File: config.mk
export PLATFORM = asap7
export DESIGN_NAME = llc_bus_if
export DESIGN_NICKNAME = d
export VERILOG_FILES = /design/src/rtl/llc_bus_if.sv
export SDC_FILE = /design/constraint.sdc
export NUM_CORES = 1
export LEC_CHECK = 0
export ABC_AREA = 1
export BUFFER_PORTS_ARGS = -buffer_cell BUFx4_ASAP7_75t_R
export CAP_MARGIN = 5
export CORE_ASPECT_RATIO = 1.25
export CORE_MARGIN = 2
export CORE_UTILIZATION = 35
export CORNER = TC
export DETAILED_ROUTE_END_ITERATION = 8
export RECOVER_POWER = 25
export SETUP_SLACK_MARGIN = 20.0
export SLEW_MARGIN = 20
export SYNTH_ARGS = -nofsm -noshare
export SYNTH_HDL_FRONTEND = slang
export SYNTH_SLANG_ARGS = --single-unit
File: constraint.sdc
# times in ps, capacitances in fF
create_clock -name clk -period 270 [get_ports clk]
set_input_delay 13.5 -clock clk [delete_from_list [all_inputs] [get_ports clk]]
set_output_delay 13.5 -clock clk [all_outputs]
set_load 1 [all_outputs]
File: src/rtl/llc_bus_if.sv
// rtl/llc_bus_if.sv - LLC bus-operation queue, tenure FSM and snoop-result response channel
//
// Purpose: accepts READ/WRITE/INVALIDATE/RWIM ops from the LLC into a circular
// queue, arbitrates for the system bus, drives one address-phase cycle, samples
// the snoop window and returns HIT/HITM/NOHIT over a valid/ready channel.
// Ports:
//   clk, rst_n                        clock, synchronous active-low reset
//   req_valid/req_ready/req_op/req_addr   LLC request channel (push side of queue)
//   bus_req/bus_gnt                   bus arbitration
//   bus_addr_valid/bus_op/bus_addr    address phase (one cycle per tenure)
//   snoop_hit/snoop_hitm              snoop inputs, sampled on the last SNOOP cycle
//   rsp_valid/rsp_ready/rsp_result/rsp_addr   response channel back to the LLC
//   op_count/hitm_count               statistics: tenures issued, HITM responses

module llc_bus_if #(
    parameter int ADDR_BITS  = 32,
    parameter int DEPTH      = 4,
    parameter int SNOOP_WAIT = 2
) (
    input  logic                 clk,
    input  logic                 rst_n,
    input  logic                 req_valid,
    output logic                 req_ready,
    input  logic [1:0]           req_op,
    input  logic [ADDR_BITS-1:0] req_addr,
    output logic                 bus_req,
    input  logic                 bus_gnt,
    output logic                 bus_addr_valid,
    output logic [1:0]           bus_op,
    output logic [ADDR_BITS-1:0] bus_addr,
    input  logic                 snoop_hit,
    input  logic                 snoop_hitm,
    output logic                 rsp_valid,
    input  logic                 rsp_ready,
    output logic [1:0]           rsp_result,
    output logic [ADDR_BITS-1:0] rsp_addr,
    output logic [31:0]          op_count,
    output logic [31:0]          hitm_count
);
    localparam int PW = $clog2(DEPTH);
    localparam int CW = PW + 1;
    localparam int SW = $clog2(SNOOP_WAIT + 1);

    localparam logic [1:0] OP_WRITE  = 2'b01;
    localparam logic [1:0] RES_HIT   = 2'b00;
    localparam logic [1:0] RES_HITM  = 2'b01;
    localparam logic [1:0] RES_NOHIT = 2'b10;

    typedef enum logic [2:0] {S_IDLE, S_ARB, S_ADDR, S_SNOOP, S_RESP} state_t;
    state_t r_state, w_next;

    logic [1:0]           r_q_op   [DEPTH];
    logic [ADDR_BITS-1:0] r_q_addr [DEPTH];
    logic [PW-1:0]        r_wr_ptr, r_rd_ptr;
    logic [CW-1:0]        r_count;
    logic                 w_push, w_pop;

    logic [1:0]           r_op;
    logic [ADDR_BITS-1:0] r_addr;
    logic [SW-1:0]        r_snp_cnt;
    logic                 r_bus_req, r_bus_av, r_rsp_valid;
    logic [1:0]           r_bus_op, r_rsp_result;
    logic [ADDR_BITS-1:0] r_bus_addr, r_rsp_addr;
    logic [31:0]          r_op_count, r_hitm_count;
    logic [1:0]           w_snp_result;

    // Ready comes only from the registered count: a pop in the same cycle
    // never frees a slot for a push.
    assign req_ready    = (r_count != CW'(DEPTH));
    assign w_push       = req_valid && req_ready;
    assign w_pop        = (r_state == S_IDLE) && (r_count != '0);
    assign w_snp_result = snoop_hitm ? RES_HITM : (snoop_hit ? RES_HIT : RES_NOHIT);

    always_ff @(posedge clk) begin
        if (w_push) begin
            r_q_op[r_wr_ptr]   <= req_op;
            r_q_addr[r_wr_ptr] <= req_addr;
        end
    end

    always_ff @(posedge clk) begin
        if (!rst_n) begin
            r_wr_ptr <= '0;
            r_rd_ptr <= '0;
            r_count  <= '0;
        end else begin
            if (w_push) r_wr_ptr <= r_wr_ptr + 1'b1;
            if (w_pop)  r_rd_ptr <= r_rd_ptr + 1'b1;
            case ({w_push, w_pop})
                2'b10:   r_count <= r_count + 1'b1;
                2'b01:   r_count <= r_count - 1'b1;
                default: r_count <= r_count;
            endcase
        end
    end

    always_comb begin
        w_next = r_state;
        case (r_state)
            S_IDLE:  if (w_pop) w_next = S_ARB;
            S_ARB:   if (bus_gnt) w_next = S_ADDR;
            S_ADDR:  w_next = (r_op == OP_WRITE) ? S_RESP : S_SNOOP;
            S_SNOOP: if (r_snp_cnt == '0) w_next = S_RESP;
            S_RESP:  if (rsp_ready) w_next = S_IDLE;
            default: w_next = S_IDLE;
        endcase
    end

    always_ff @(posedge clk) begin
        if (!rst_n) begin
            r_state      <= S_IDLE;
            r_op         <= '0;
            r_addr       <= '0;
            r_snp_cnt    <= '0;
            r_bus_req    <= 1'b0;
            r_bus_av     <= 1'b0;
            r_rsp_valid  <= 1'b0;
            r_bus_op     <= '0;
            r_bus_addr   <= '0;
            r_rsp_result <= '0;
            r_rsp_addr   <= '0;
            r_op_count   <= '0;
            r_hitm_count <= '0;
        end else begin
            r_state     <= w_next;
            // Strobes are registered copies of the next-state decode.
            r_bus_req   <= (w_next == S_ARB);
            r_bus_av    <= (w_next == S_ADDR);
            r_rsp_valid <= (w_next == S_RESP);

            if (w_pop) begin
                r_op   <= r_q_op[r_rd_ptr];
                r_addr <= r_q_addr[r_rd_ptr];
            end

            if (r_state == S_ARB && bus_gnt) begin
                r_bus_op   <= r_op;
                r_bus_addr <= r_addr;
            end

            if (r_state == S_ADDR) begin
                r_op_count <= r_op_count + 32'd1;
                r_snp_cnt  <= SW'(SNOOP_WAIT - 1);
                if (r_op == OP_WRITE) begin
                    r_rsp_result <= RES_NOHIT;
                    r_rsp_addr   <= r_addr;
                end
            end

            // Snoop lines are only looked at when the down-counter has expired.
            if (r_state == S_SNOOP) begin
                if (r_snp_cnt == '0) begin
                    r_rsp_result <= w_snp_result;
                    r_rsp_addr   <= r_addr;
                end else begin
                    r_snp_cnt <= r_snp_cnt - 1'b1;
                end
            end

            if (r_state == S_RESP && rsp_ready && r_rsp_result == RES_HITM)
                r_hitm_count <= r_hitm_count + 32'd1;
        end
    end

    assign bus_req        = r_bus_req;
    assign bus_addr_valid = r_bus_av;
    assign bus_op         = r_bus_op;
    assign bus_addr       = r_bus_addr;
    assign rsp_valid      = r_rsp_valid;
    assign rsp_result     = r_rsp_result;
    assign rsp_addr       = r_rsp_addr;
    assign op_count       = r_op_count;
    assign hitm_count     = r_hitm_count;

endmodule

## Yosys cells after proc, flatten, opt, wreduce, memory -nomap -nowiden

Memories as Yosys holds them, arrays and structs flattened. A register that Yosys moved wholly into a read port is not among the register bits.
Cells that the tools add are included.

- Add/subtract/negate cells: 7
- Equality and inequality tests: 12
- Multiplexer cells: 22
- Reduce and logical (&&, ||, !) cells: 11

Operators with widths:

| operator | count |
|---|---|
| 2-to-1 mux 32 bit | 4 |
| adder 32 x 1 -> 32 bit, second input constant | 2 |
| 2-to-1 mux 2 bit | 9 |
| 2-to-1 mux 3 bit | 5 |
| case mux 3 bit (5 select lines) | 1 |
| == test 3 x 2 -> 1 bit, second input constant | 3 |
| == test 2 x 1 -> 1 bit, second input constant | 3 |
| == test 3 x 1 -> 1 bit, second input constant | 2 |
| == test 3 bit, second input constant | 2 |
| case mux 3 bit (2 select lines) | 1 |
| logical AND 1 bit | 5 |
| adder 2 x 1 -> 2 bit, second input constant | 2 |
| adder 3 x 1 -> 3 bit, second input constant | 1 |
| zero test 3 bit | 1 |
| != test 3 bit, second input constant | 1 |
| nonzero test 3 bit | 1 |
| subtractor 3 x 1 -> 3 bit, second input constant | 1 |
| == test 2 bit, second input constant | 1 |
| zero test 1 bit | 2 |
| zero test 2 bit | 1 |
| 2-to-1 mux 1 bit | 2 |
| nonzero test 2 bit | 1 |
| subtractor 2 x 1 -> 2 bit, second input constant | 1 |

- Flip-flop bits (word level): 147
- Bits in writable memories: 136
- Output and inout bits: 136
- Logic and storage cells: 68
- Memories: 2

Memory list:

| memory | words | width | rd ports | clocked after Yosys merged registers in | wr ports | line | RTL |
|---|---|---|---|---|---|---|---|
| r_q_addr | 4 | 32 | 1 | 1 | 1 | 53 | `logic [ADDR_BITS-1:0] r_q_addr [DEPTH];` |
| r_q_op | 4 | 2 | 1 | 1 | 1 | 52 | `logic [1:0] r_q_op [DEPTH];` |

## Longest topological paths before layout

Gate-level depths: netlist of the first run.

- Depth in word-level cells: 5
- Depth in mapped cells: 10
- Mapped depth without buffers: 9

## Worst setup path before layout of the first run

Ideal clock, no wire load.

- Path kind: register to register
- From: reg r_state[0]
- To: reg r_hitm_count[26] (netlist: hitm_count[26])
- Library setup time: 14.6 ps
- Data arrival time: 264.7 ps
- Data required time: 255.4 ps
- Slack: -9.2 ps
- Cell stages (with the launch flop): 9
- Buffers on the path: 0
- Period minus slack after synthesis: 279.2 ps
- Path through: DFFHQNx1 -> NAND2x2 -> NOR2x1 -> NAND2x2 -> NOR2x2 -> NAND2x2 -> NOR2x1 -> AOI21x1 -> AND2x4

- Cells in the longest elaborated chain, start to end: 3

RTL lines:

| element | line | RTL |
|---|---|---|
| start: declaration | 50 | `state_t r_state, w_next;` |
| start signal: assignment | 125 | `r_state <= w_next;` |
| == test 3 bit | 160 | `if (r_state == S_RESP && rsp_ready && r_rsp_result == RES_HITM)` |
| logical AND 1 bit (2 in a row) | 160 |  |
| end signal: assignment | 161 | `r_hitm_count <= r_hitm_count + 32'd1;` |
| end: declaration | 64 | `logic [31:0] r_op_count, r_hitm_count;` |

No other way between the ends.
A chain may end at the register's enable or synchronous reset.

## Final worst setup path of the first run

- From: reg r_count[1]
- To: mem r_q_addr[1][14]

- Cells in the longest elaborated chain, start to end: 4

RTL lines:

| element | line | RTL |
|---|---|---|
| start: declaration | 55 | `logic [CW-1:0] r_count;` |
| start signal: assignment | 90 | `2'b10: r_count <= r_count + 1'b1;` |
| start signal: assignment | 91 | `2'b01: r_count <= r_count - 1'b1;` |
| start signal: assignment | 92 | `default: r_count <= r_count;` |
| != test 3 bit | 69 | `assign req_ready = (r_count != CW'(DEPTH));` |
| logical AND 1 bit | 70 | `assign w_push = req_valid && req_ready;` |
| 2-to-1 mux 1 bit | 75 | `if (w_push) begin` |
| 2-to-1 mux 1 bit (implied by the code) | 77 | `r_q_addr[r_wr_ptr] <= req_addr;` |
| end: declaration | 53 |  |

No other way between the ends.

==> flow_metrics.tcl, run 1 <==
set metrics [dict create \
    grt-busiest-layer "M2" \
    drtIter0Drc 197 \
    r2r_cells 9 \
    grt_util_m3_pct 15.3 \
    hold_end "r_state[2]$_SDFF_PN0_" \
    die_y_um 32.4 \
    path_class "register to register" \
    core-area_um2 635 \
    synth_top_area_share_pct 40.8 \
    die_w_um 26.7 \
    setup_viol 58 \
    path_buf_inv 3 \
    dp_hpwl_mm 3.93 \
    cts_buffers 19 \
    synthDistinctLibCells 29 \
    final_util_pct 46.4 \
    netlist_area_um2 226 \
    rr_startpoint "r_count[1]$_SDFFE_PN0P_" \
    drc_errors 0 \
    cts.sinks 316 \
    worst-path-max-fanout 8 \
    crit_top_cell "NAND2x2" \
    setup_tns_ps -154 \
    postSynth.asyncResetShare_pct 0 \
    synth_seq_cells 316 \
    clk_path_buf_depth 3 \
    vias_per_cell 6.62 \
    worstHoldStart "rsp_ready" \
    grt_max_degree 65 \
    wirelength_mm 5.49 \
    drt-wirelength-per-cell_um 2.26 \
    r2r_end "r_q_addr[1][14]$_DFFE_PP_" \
    holdPathStages 6 \
    period_needed_ps 276 \
    power.total_mw 5.50 \
    fmax_mhz 3630 \
    syn_to_final_growth_pct 30.6 \
    p_seq_share_pct 40.2 \
    rows 104 \
    worst_skew_pair.late_latency_ps 90 \
    grt_usage_pct 7.25 \
    arrival_ps 347 \
    nets 2247 \
    yosys_most_used_dff "DFFHQNx1" \
    worst_pin_slew_ps 116 \
    die-area_um2 866 \
    hold_class "primary input to register" \
    p_per_area_nw_per_um2 18600 \
    dr.pass1.iters 4 \
    synth_common_cells "DFFHQNx1 (316), OA21x2 (308), NAND2x1 (273), INVx1 (207), AO21x1 (157)" \
    m2_usage_pct 17.0 \
    crit_path_max_incr_delay_ps 61 \
    grt-ovfl-total 0 \
    max_cap_viol_count 0 \
    syn_inst 1788 \
    fin_skew_ps 9.88 \
    grt_setup_unrepaired "true" \
    htreeDepth 1 \
    critPathTopFamily "simple AND/OR/NAND/NOR gates" \
    combPwrFrac_pct 38.1 \
    grt_pass1_vias 14881 \
    synth_top_cell_by_area "DFFHQNx1" \
    power.leakage_nw 309 \
    fin_crit_sh_pct 102 \
    hold_viol_final 0 \
    cts.clk_slew.worst_paths_ps 17 \
    finalMaxSlewViolations 0 \
    synth_seq_area_share_pct 40.8 \
    n_antenna_cell 0 \
    finalWorstSetupSlack_ps -5.72 \
    ir_drop_uv 5860 \
    maxSlewHeadroom_pct 63.7 \
    cts_tree "done" \
    finalNonFillerCells 2425 \
    place_congestion 0.543 \
    ys_warn_count 1 \
    p_switching_mw 1.63 \
    grt_pass1_wl_mm 8.15 \
    clockPowerShare_pct 21.7 \
    synth_most_common_cell "DFFHQNx1" \
    cts_root_buf "BUFx8" \
    hold_slack_ps 6.86 \
    io_pins 177 \
    io_buffers 176 \
    ant_nets 0 \
    start_util_pct 35.5 \
    drive_gt1_share_pct 50.2 \
    regToRegSetupSlack_ps -6 \
    crit_chain "NAND2x2 -> INVx4 -> NAND2x2 -> NAND2x2 -> OR3x2 -> BUFx12f -> BUFx12f -> NAND2x2 -> OA21x2" \
    syn_avg_cell_area_um2 0.126 \
    p_int_mw 3.87 \
    grt_use_m4_pct 1.34 \
    synth.area.top_cells "DFFHQNx1 (41%), OA21x2 (14%), NAND2x1 (11%)" \
    cp-end-kind "register" \
    dp_cells 2186 \
    worstSetupStartpointType "register" \
    swShare_pct 29.7 \
    vias 16046 \
    required_ps 342 \
    violations "negative setup slack" \
    status "finished with violations" \
    synth_nets 1829 \
    cp_slowest_cell "DFFHQNx1" \
]
==> worst min-delay path, stage by stage <==
cell and delay [ps]:
BUFx2 14, BUFx2 17, BUFx4 23, BUFx2 17, OA21x2 19, NOR2x1 8
==> cell families (layout without fill, tap and decap cells) <==
kind of cell              after synthesis  in the layout  share of synthesized area (%)
AOI/OAI and AO/OA                     591            591                           26.6
xor gates and xnor gates                4              4                          0.284
buffers and inverters                 315            743                           9.03
DFF                                   316            316                           40.8
and+or+nand+nor                       562            563                           23.3
==> cells in the final DEF (no fill, tap or decap), drive strengths merged, types with 2 or more instances in the layout <==
cell	synthesis	layout
BUF	103	529
DFFHQN	316	316
OA21	308	308
NAND2	282	282
INV	212	214
AO21	157	157
NOR2	148	149
AOI21	87	87
AND2	60	60
OAI21	32	32
AND3	28	28
NOR3	19	19
NAND3	14	14
OR3	8	8
OA211	4	4
XOR2	4	4
AOI211	3	3
OR4	2	2
==> area by class of cell <==
type | instances | area, µm²
fillers | 3180 | 340
clock buffers | 30 | 8.66
repair buffers | 499 | 54.0
multi-input cells | 1158 | 124
well taps | 208 | 6.07
clock inverters | 2 | 0.219
flip-flops and latches | 316 | 92.2
inverters | 212 | 9.65
==> layer usage <==
| metal | vias to the layer above | routed length, µm |
|---|---|---|
| M1 | 6563 | - |
| M2 | 8832 | 2210 |
| M3 | 557 | 2790 |
| M4 | 94 | 353 |
| M5 | 0 | 136 |
| M6 | 0 | 0 |
| M7 | - | 0 |
==> power groups by stage <==
| stage | Clock (mW) | Sequential [mW] | Combinational, mW |
|---|---|---|---|
| final | 1.19 | 2.21 | 2.10 |
| after global routing | 1.25 | 2.22 | 2.21 |
| after CTS | 1.21 | 2.21 | 1.92 |
| after detailed placement | 0 | 2.26 | 1.81 |
| after global placement | 0 | 2.26 | 1.80 |
| after floorplan | 0 | 2.24 | 1.50 |
==> sequential cells by signal, indices dropped and copies added (netlist names), 3 cells and up <==
signal / cells
r_q_addr: 128
bus_addr: 32
hitm_count: 32
op_count: 32
r_addr: 32
rsp_addr: 32
r_q_op: 8
r_count: 3
r_state: 3
==> worst max path at each step <==
stage,end,cells after the start,slack [ps],start
after floorplan,rsp_addr[16]$_SDFF_PN0_,8,0.9,r_state[1]$_SDFF_PN0_
after global placement,r_q_addr[1][18]$_DFFE_PP_,8,-12,r_count[1]$_SDFFE_PN0P_
after detailed placement,r_q_addr[1][16]$_DFFE_PP_,8,-16,r_count[1]$_SDFFE_PN0P_
after CTS,r_q_addr[1][11]$_DFFE_PP_,9,-0.9,r_count[0]$_SDFFE_PN0P_
after global routing,r_count[0]$_SDFFE_PN0P_,8,-13,r_state[1]$_SDFF_PN0_
final,r_q_addr[1][14]$_DFFE_PP_,9,-6,r_count[1]$_SDFFE_PN0P_
==> what timing repair did <==
action	in CTS	in global routing
resized for setup	98	94
endpoints found under the setup margin	281	300
endpoints found under the hold margin	178	0
pin swaps	53	69
hold buffers	117	0
setup buffers	24	39
gates cloned	12	15
==> stage by stage <==
stage	area (µm²)	setup WS, ps
6_report	295	-5.72
5_1_grt	295	-12.8
4_1_cts	284	-0.925
3_5_place_dp	259	-15.7
3_3_place_gp	259	-11.9
2_1_floorplan	235	0.860
Note: power is estimated with default switching activity, not from simulation.
==> run 2: changes to the inputs <==
--- a/config.mk
+++ b/config.mk
@@ -13,6 +13,7 @@
 export CORE_UTILIZATION = 35
 export CORNER = TC
 export DETAILED_ROUTE_END_ITERATION = 8
+export PLACE_DENSITY = 0.68
 export RECOVER_POWER = 25
 export SETUP_SLACK_MARGIN = 20.0
 export SLEW_MARGIN = 20
==> run 2 against run 1 <==
  * The flow still finishes with violations (negative setup slack)
  * Final area is 1.3% lower
  * Non-clock buffer count is 16 lower
  * Die area stayed put
  * Cell count is 0.66% lower
  * Highest routed layer unchanged
  * Largest power group unchanged
==> flow_metrics.tcl, run 2 (same netlist as run 1, synthesis figures left out) <==
set metrics [dict create \
    setup_tns_ps -959 \
    power.leakage_nw 302 \
    grt_pass1_wl_mm 8.19 \
    final_common_cell "DFFHQNx1" \
    drtIter0Drc 306 \
    die-area_um2 866 \
    worst_skew_pair.late_latency_ps 90 \
    path_class "register to register" \
    largest_reg_flops 128 \
    die_w_um 26.7 \
    worst_pin_slew_ps 133 \
    io_buffers 176 \
    drive_gt1_share_pct 49.8 \
    violations "negative setup slack" \
    grt-ovfl-total 0 \
    final_cell_mix "DFFHQNx1 (311), OA21x2 (308), INVx1 (194)" \
    multi_input_area_um2 124 \
    die_y_um 32.4 \
    cts_buffers 18 \
    rows 104 \
    grt_usage_pct 7.25 \
    drt-wirelength-per-cell_um 2.27 \
    cts.sinks 316 \
    finalMaxSlewViolations 0 \
    drc_errors 0 \
    required_ps 342 \
    fmax_mhz 3540 \
    arrival_ps 354 \
    period_needed_ps 283 \
    rr_startpoint "r_count[0]$_SDFFE_PN0P_" \
    place_congestion 0.533 \
    vias_per_cell 6.73 \
    r2r_end "r_q_addr[1][13]$_DFFE_PP_" \
    cts_root_buf "BUFx8" \
    maxSlewHeadroom_pct 58.3 \
    worst-path-max-fanout 12 \
    r2r_cells 9 \
    holdPathStages 6 \
    max_cap_viol_count 0 \
    p_per_area_nw_per_um2 18300 \
    vias 16210 \
    dr.pass1.iters 4 \
    dp_hpwl_mm 3.93 \
    cp-end-kind "register" \
    fin_skew_ps 10.2 \
    grt_pass1_vias 14925 \
    nets 2230 \
    grt-busiest-layer "M2" \
    ant_nets 0 \
    core-area_um2 635 \
    hold_class "primary input to register" \
    top_register "r_q_addr" \
    hold_viol_final 0 \
    cts.clk_slew.worst_paths_ps 19 \
    finalNonFillerCells 2409 \
    finalWorstSetupSlack_ps -12.5 \
    n_antenna_cell 0 \
    grt_util_m3_pct 15.5 \
    fillers 3084 \
    worstSetupStartpointType "register" \
    grt_use_m4_pct 1.35 \
    htreeDepth 1 \
    clk_path_buf_depth 3 \
    setup_viol 162 \
    ff_latch_area_um2 92.2 \
    crit_path_start "r_count[0]$_SDFFE_PN0P_" \
    grt_max_degree 98 \
    fin_crit_sh_pct 105 \
    syn_to_final_growth_pct 28.9 \
    ir_drop_uv 6610 \
    dp_cells 2167 \
    status "finished with violations" \
    m2_usage_pct 17.0 \
    io_pins 177 \
    crit_end "r_q_addr[1][13]$_DFFE_PP_" \
    start_util_pct 35.5 \
    cts_tree "done" \
    grt_setup_unrepaired "true" \
    regToRegSetupSlack_ps -13 \
    wirelength_mm 5.47 \
]
## run 2: cell type report
cell class                 count  share of cell area, %
multi-input combinational   1158                   42.5
sequential                   316                   31.7
timing repair buffer         483                   17.8
inverter                     212                   3.33
clock buffer                  26                   2.33
tap                          208                   2.08
clock inverter                 6                  0.285
## run 2: what timing repair did
action	in CTS	in global routing
hold endpoints to repair	153	1
setup buffers	31	37
endpoints found under the setup margin	263	284
hold buffers	116	2
resized for setup	103	64
pin swaps	38	40
cloned	17	8
## run 2: report_power, final
part,internal (mW),switching (mW)
Sequential,1.96,0.247
Combinational,1.20,0.880
Clock,0.539,0.508
Total,3.70,1.64
## run 2: routing by layer
| layer | routed length (µm) | vias to the layer above |
|---|---|---|
| M1 | - | 6531 |
| M2 | 2170 | 8924 |
| M3 | 2760 | 669 |
| M4 | 433 | 86 |
| M5 | 107 | 0 |
| M6 | 0 | 0 |
| M7 | 0 | - |
## run 2: per-stage QoR
step / setup WS [ps] / instance area [µm²] / power (mW) / util [%] / hold WS [ps]
after global placement: -9.83 / 257 / 4.02 / 40.5 / 51.3
after detailed placement: -10.9 / 257 / 4.04 / 40.5 / 51.5
final: -12.5 / 291 / 5.34 / 45.8 / 7.85
after CTS: -8.95 / 284 / 5.19 / 44.7 / 2.94
after floorplan: 0.860 / 235 / 3.74 / - / 23.5
after global routing: -21.4 / 291 / 5.50 / 45.8 / 5.50
## run 2: worst min path at each step
stage / slack [ps] / endpoint / from
2_1_floorplan: 23 / rsp_result[0]$_SDFF_PN0_ / snoop_hitm
3_3_place_gp: 51 / r_q_addr[1][14]$_DFFE_PP_ / req_addr[14]
3_5_place_dp: 52 / r_q_addr[0][9]$_DFFE_PP_ / req_addr[9]
4_1_cts: 3 / bus_addr_valid$_SDFF_PN0_ / bus_gnt
5_1_grt: 6 / rsp_result[1]$_SDFF_PN0_ / snoop_hit
6_report: 8 / rsp_result[1]$_SDFF_PN0_ / snoop_hit
## run 2: worst max-delay path, stage by stage, from the launching register on
cell and delay, ps:
DFFHQNx1 64, NAND2x2 22, INVx4 10, NAND2x2 14, NAND2x2 18, OR3x1 42, BUFx6f 26, BUFx12f 24
NAND2x2 13, OA21x2 22
==> run 3: changes to the inputs <==
--- a/config.mk
+++ b/config.mk
@@ -15,7 +15,7 @@
 export DETAILED_ROUTE_END_ITERATION = 8
 export PLACE_DENSITY = 0.68
 export RECOVER_POWER = 25
-export SETUP_SLACK_MARGIN = 20.0
+export SETUP_SLACK_MARGIN = 50.0
 export SLEW_MARGIN = 20
 export SYNTH_ARGS = -nofsm -noshare
 export SYNTH_HDL_FRONTEND = slang
==> run 3 against run 2 <==
  * The run still ends with negative setup slack unresolved
  * Setup slack got worse by 4.9 ps
  * Register-to-register slack worse by 5 ps
  * Cell count grew 5.1%
  * Die area unchanged
  * Global-route usage rose by 0.28 points
==> flow_metrics.tcl, run 3 (same netlist as run 1, synthesis figures left out) <==
set metrics [dict create \
    status "finished with violations" \
    violations "negative setup slack" \
    wirelength_mm 5.69 \
    clockPowerShare_pct 20.3 \
    p_int_mw 3.86 \
    clk_path_buf_depth 3 \
    drt-wirelength-per-cell_um 2.25 \
    n_antenna_cell 0 \
    largest_reg_flops 128 \
    r2r_cells 9 \
    worst_pin_slew_ps 132 \
    finalWorstSetupSlack_ps -17.4 \
    io_buffers 176 \
    cts.clk_slew.worst_paths_ps 22 \
    period_needed_ps 287 \
    ant_nets 0 \
    worstSetupStartpointType "register" \
    p_switching_mw 1.68 \
    cts_root_buf "BUFx8" \
    hold_end "r_q_addr[0][21]$_DFFE_PP_" \
    fmax_mhz 3480 \
    grt_usage_pct 7.53 \
    worst-path-max-fanout 5 \
    top_register "r_q_addr" \
    dp_hpwl_mm 3.92 \
    cts_tree "done" \
    grt_pass1_vias 15438 \
    hold_viol_final 0 \
    path_class "register to register" \
    finalMaxSlewViolations 0 \
    regToRegSetupSlack_ps -17 \
    ir_drop_uv 6130 \
    worst_skew_pair.late_latency_ps 90 \
    drtIter0Drc 225 \
    htreeDepth 1 \
    start_util_pct 35.5 \
    fin_crit_sh_pct 106 \
    grt_pass1_wl_mm 8.45 \
    arrival_ps 359 \
    fillers 2929 \
    die_w_um 26.7 \
    drc_errors 0 \
    cts_buffers 18 \
    multi_input_area_um2 126 \
    worstHoldStart "req_addr[21]" \
    setup_viol 172 \
    final_common_cell "DFFHQNx1" \
    rows 104 \
    p_per_area_nw_per_um2 17800 \
    die-area_um2 866 \
    stdcell_area_um2 311 \
    vias_per_cell 6.60 \
    combPwrFrac_pct 39.7 \
    hold_slack_ps 8.06 \
    ff_latch_area_um2 92.2 \
    swShare_pct 30.3 \
    power.total_mw 5.54 \
    final_cell_mix "DFFHQNx1 (310), OA21x2 (308), NAND2x2 (181)" \
    die_y_um 32.4 \
    hold_class "primary input to register" \
    cts.sinks 316 \
    grt_max_degree 98 \
    required_ps 341 \
    holdPathStages 5 \
    grt_setup_unrepaired "true" \
    power.leakage_nw 349 \
    p_seq_share_pct 40.0 \
    final_util_pct 49.0 \
    dr.pass1.iters 3 \
    maxSlewHeadroom_pct 58.6 \
    io_pins 177 \
    max_cap_viol_count 0 \
    grt-ovfl-total 0 \
    drive_gt1_share_pct 56.4 \
    syn_to_final_growth_pct 37.9 \
    place_congestion 0.534 \
    cp-end-kind "register" \
    fin_skew_ps 10.1 \
    vias 16729 \
    core-area_um2 635 \
    nets 2354 \
    rr_startpoint "r_state[1]$_SDFF_PN0_" \
    r2r_end "rsp_addr[2]$_SDFF_PN0_" \
    placed_area_um2 260 \
]
[run 3: cell type report]
type	count	share of cell area, %
Timing Repair Buffer	607	21.7
Inverter	212	3.43
Multi-Input combinational cell	1158	40.6
Clock inverter	5	0.248
Clock buffer	27	2.45
Sequential cell	316	29.6
Tap cell	208	1.95
[run 3: metal layers]
layer | wire length [µm] | track usage (%) | vias up
M7 | 0 | 0 | -
M6 | 0 | 0 | 0
M5 | 114 | 1.10 | 0
M4 | 467 | 1.43 | 90
M3 | 2930 | 16.6 | 651
M2 | 2180 | 17.0 | 9212
M1 | - | - | 6776
[run 3: critical path: stages, from the launching register on]
cell and delay, ps:
DFFHQNx1 55, INVx1 28, AND3x1 36, INVx1 16, NOR2x1 21, NOR2x2 25, BUFx6f 26, BUFx12f 18
AOI21x1 14, OA21x2 26
[run 3: per-stage QoR]
stage,TNS [ps],std cells,setup slack (ps)
floorplan,0,1788,0.863
global placement,-388,2177,-12.1
detailed placement,-655,2177,-14.2
CTS,-280,2424,-6.30
global route,-2576,2533,-24.1
finish,-1174,2533,-17.4
[run 3: timing repair]
action | CTS | global route
gates resized for setup | 195 | 195
pin swaps | 51 | 67
gates cloned | 35 | 7
hold buffers | 115 | 0
setup buffers | 65 | 102
endpoints found under the setup margin | 370 | 379
hold endpoints to repair | 145 | 0
[run 3: worst max-delay path by stage]
stage | from | endpoint | slack (ps) | depth (start not counted)
floorplan | r_state[1]$_SDFF_PN0_ | rsp_addr[16]$_SDFF_PN0_ | 0.9 | 8
global placement | r_count[1]$_SDFFE_PN0P_ | r_q_addr[2][28]$_DFFE_PP_ | -12 | 8
detailed placement | r_count[1]$_SDFFE_PN0P_ | r_q_addr[2][28]$_DFFE_PP_ | -14 | 8
CTS | r_count[1]$_SDFFE_PN0P_ | r_q_addr[0][26]$_DFFE_PP_ | -6 | 9
global route | r_state[1]$_SDFF_PN0_ | rsp_addr[3]$_SDFF_PN0_ | -24 | 9
finish | r_state[1]$_SDFF_PN0_ | rsp_addr[2]$_SDFF_PN0_ | -17 | 9
[run 3: power groups by stage]
| stage | registers, mW | logic [mW] | clock network [mW] |
|---|---|---|---|
| 6_report | 2.21 | 2.20 | 1.13 |
| 3_5_place_dp | 2.26 | 1.80 | 0 |
| 3_3_place_gp | 2.25 | 1.78 | 0 |
| 5_1_grt | 2.23 | 2.30 | 1.17 |
| 4_1_cts | 2.21 | 2.12 | 1.14 |
| 2_1_floorplan | 2.24 | 1.56 | 0 |
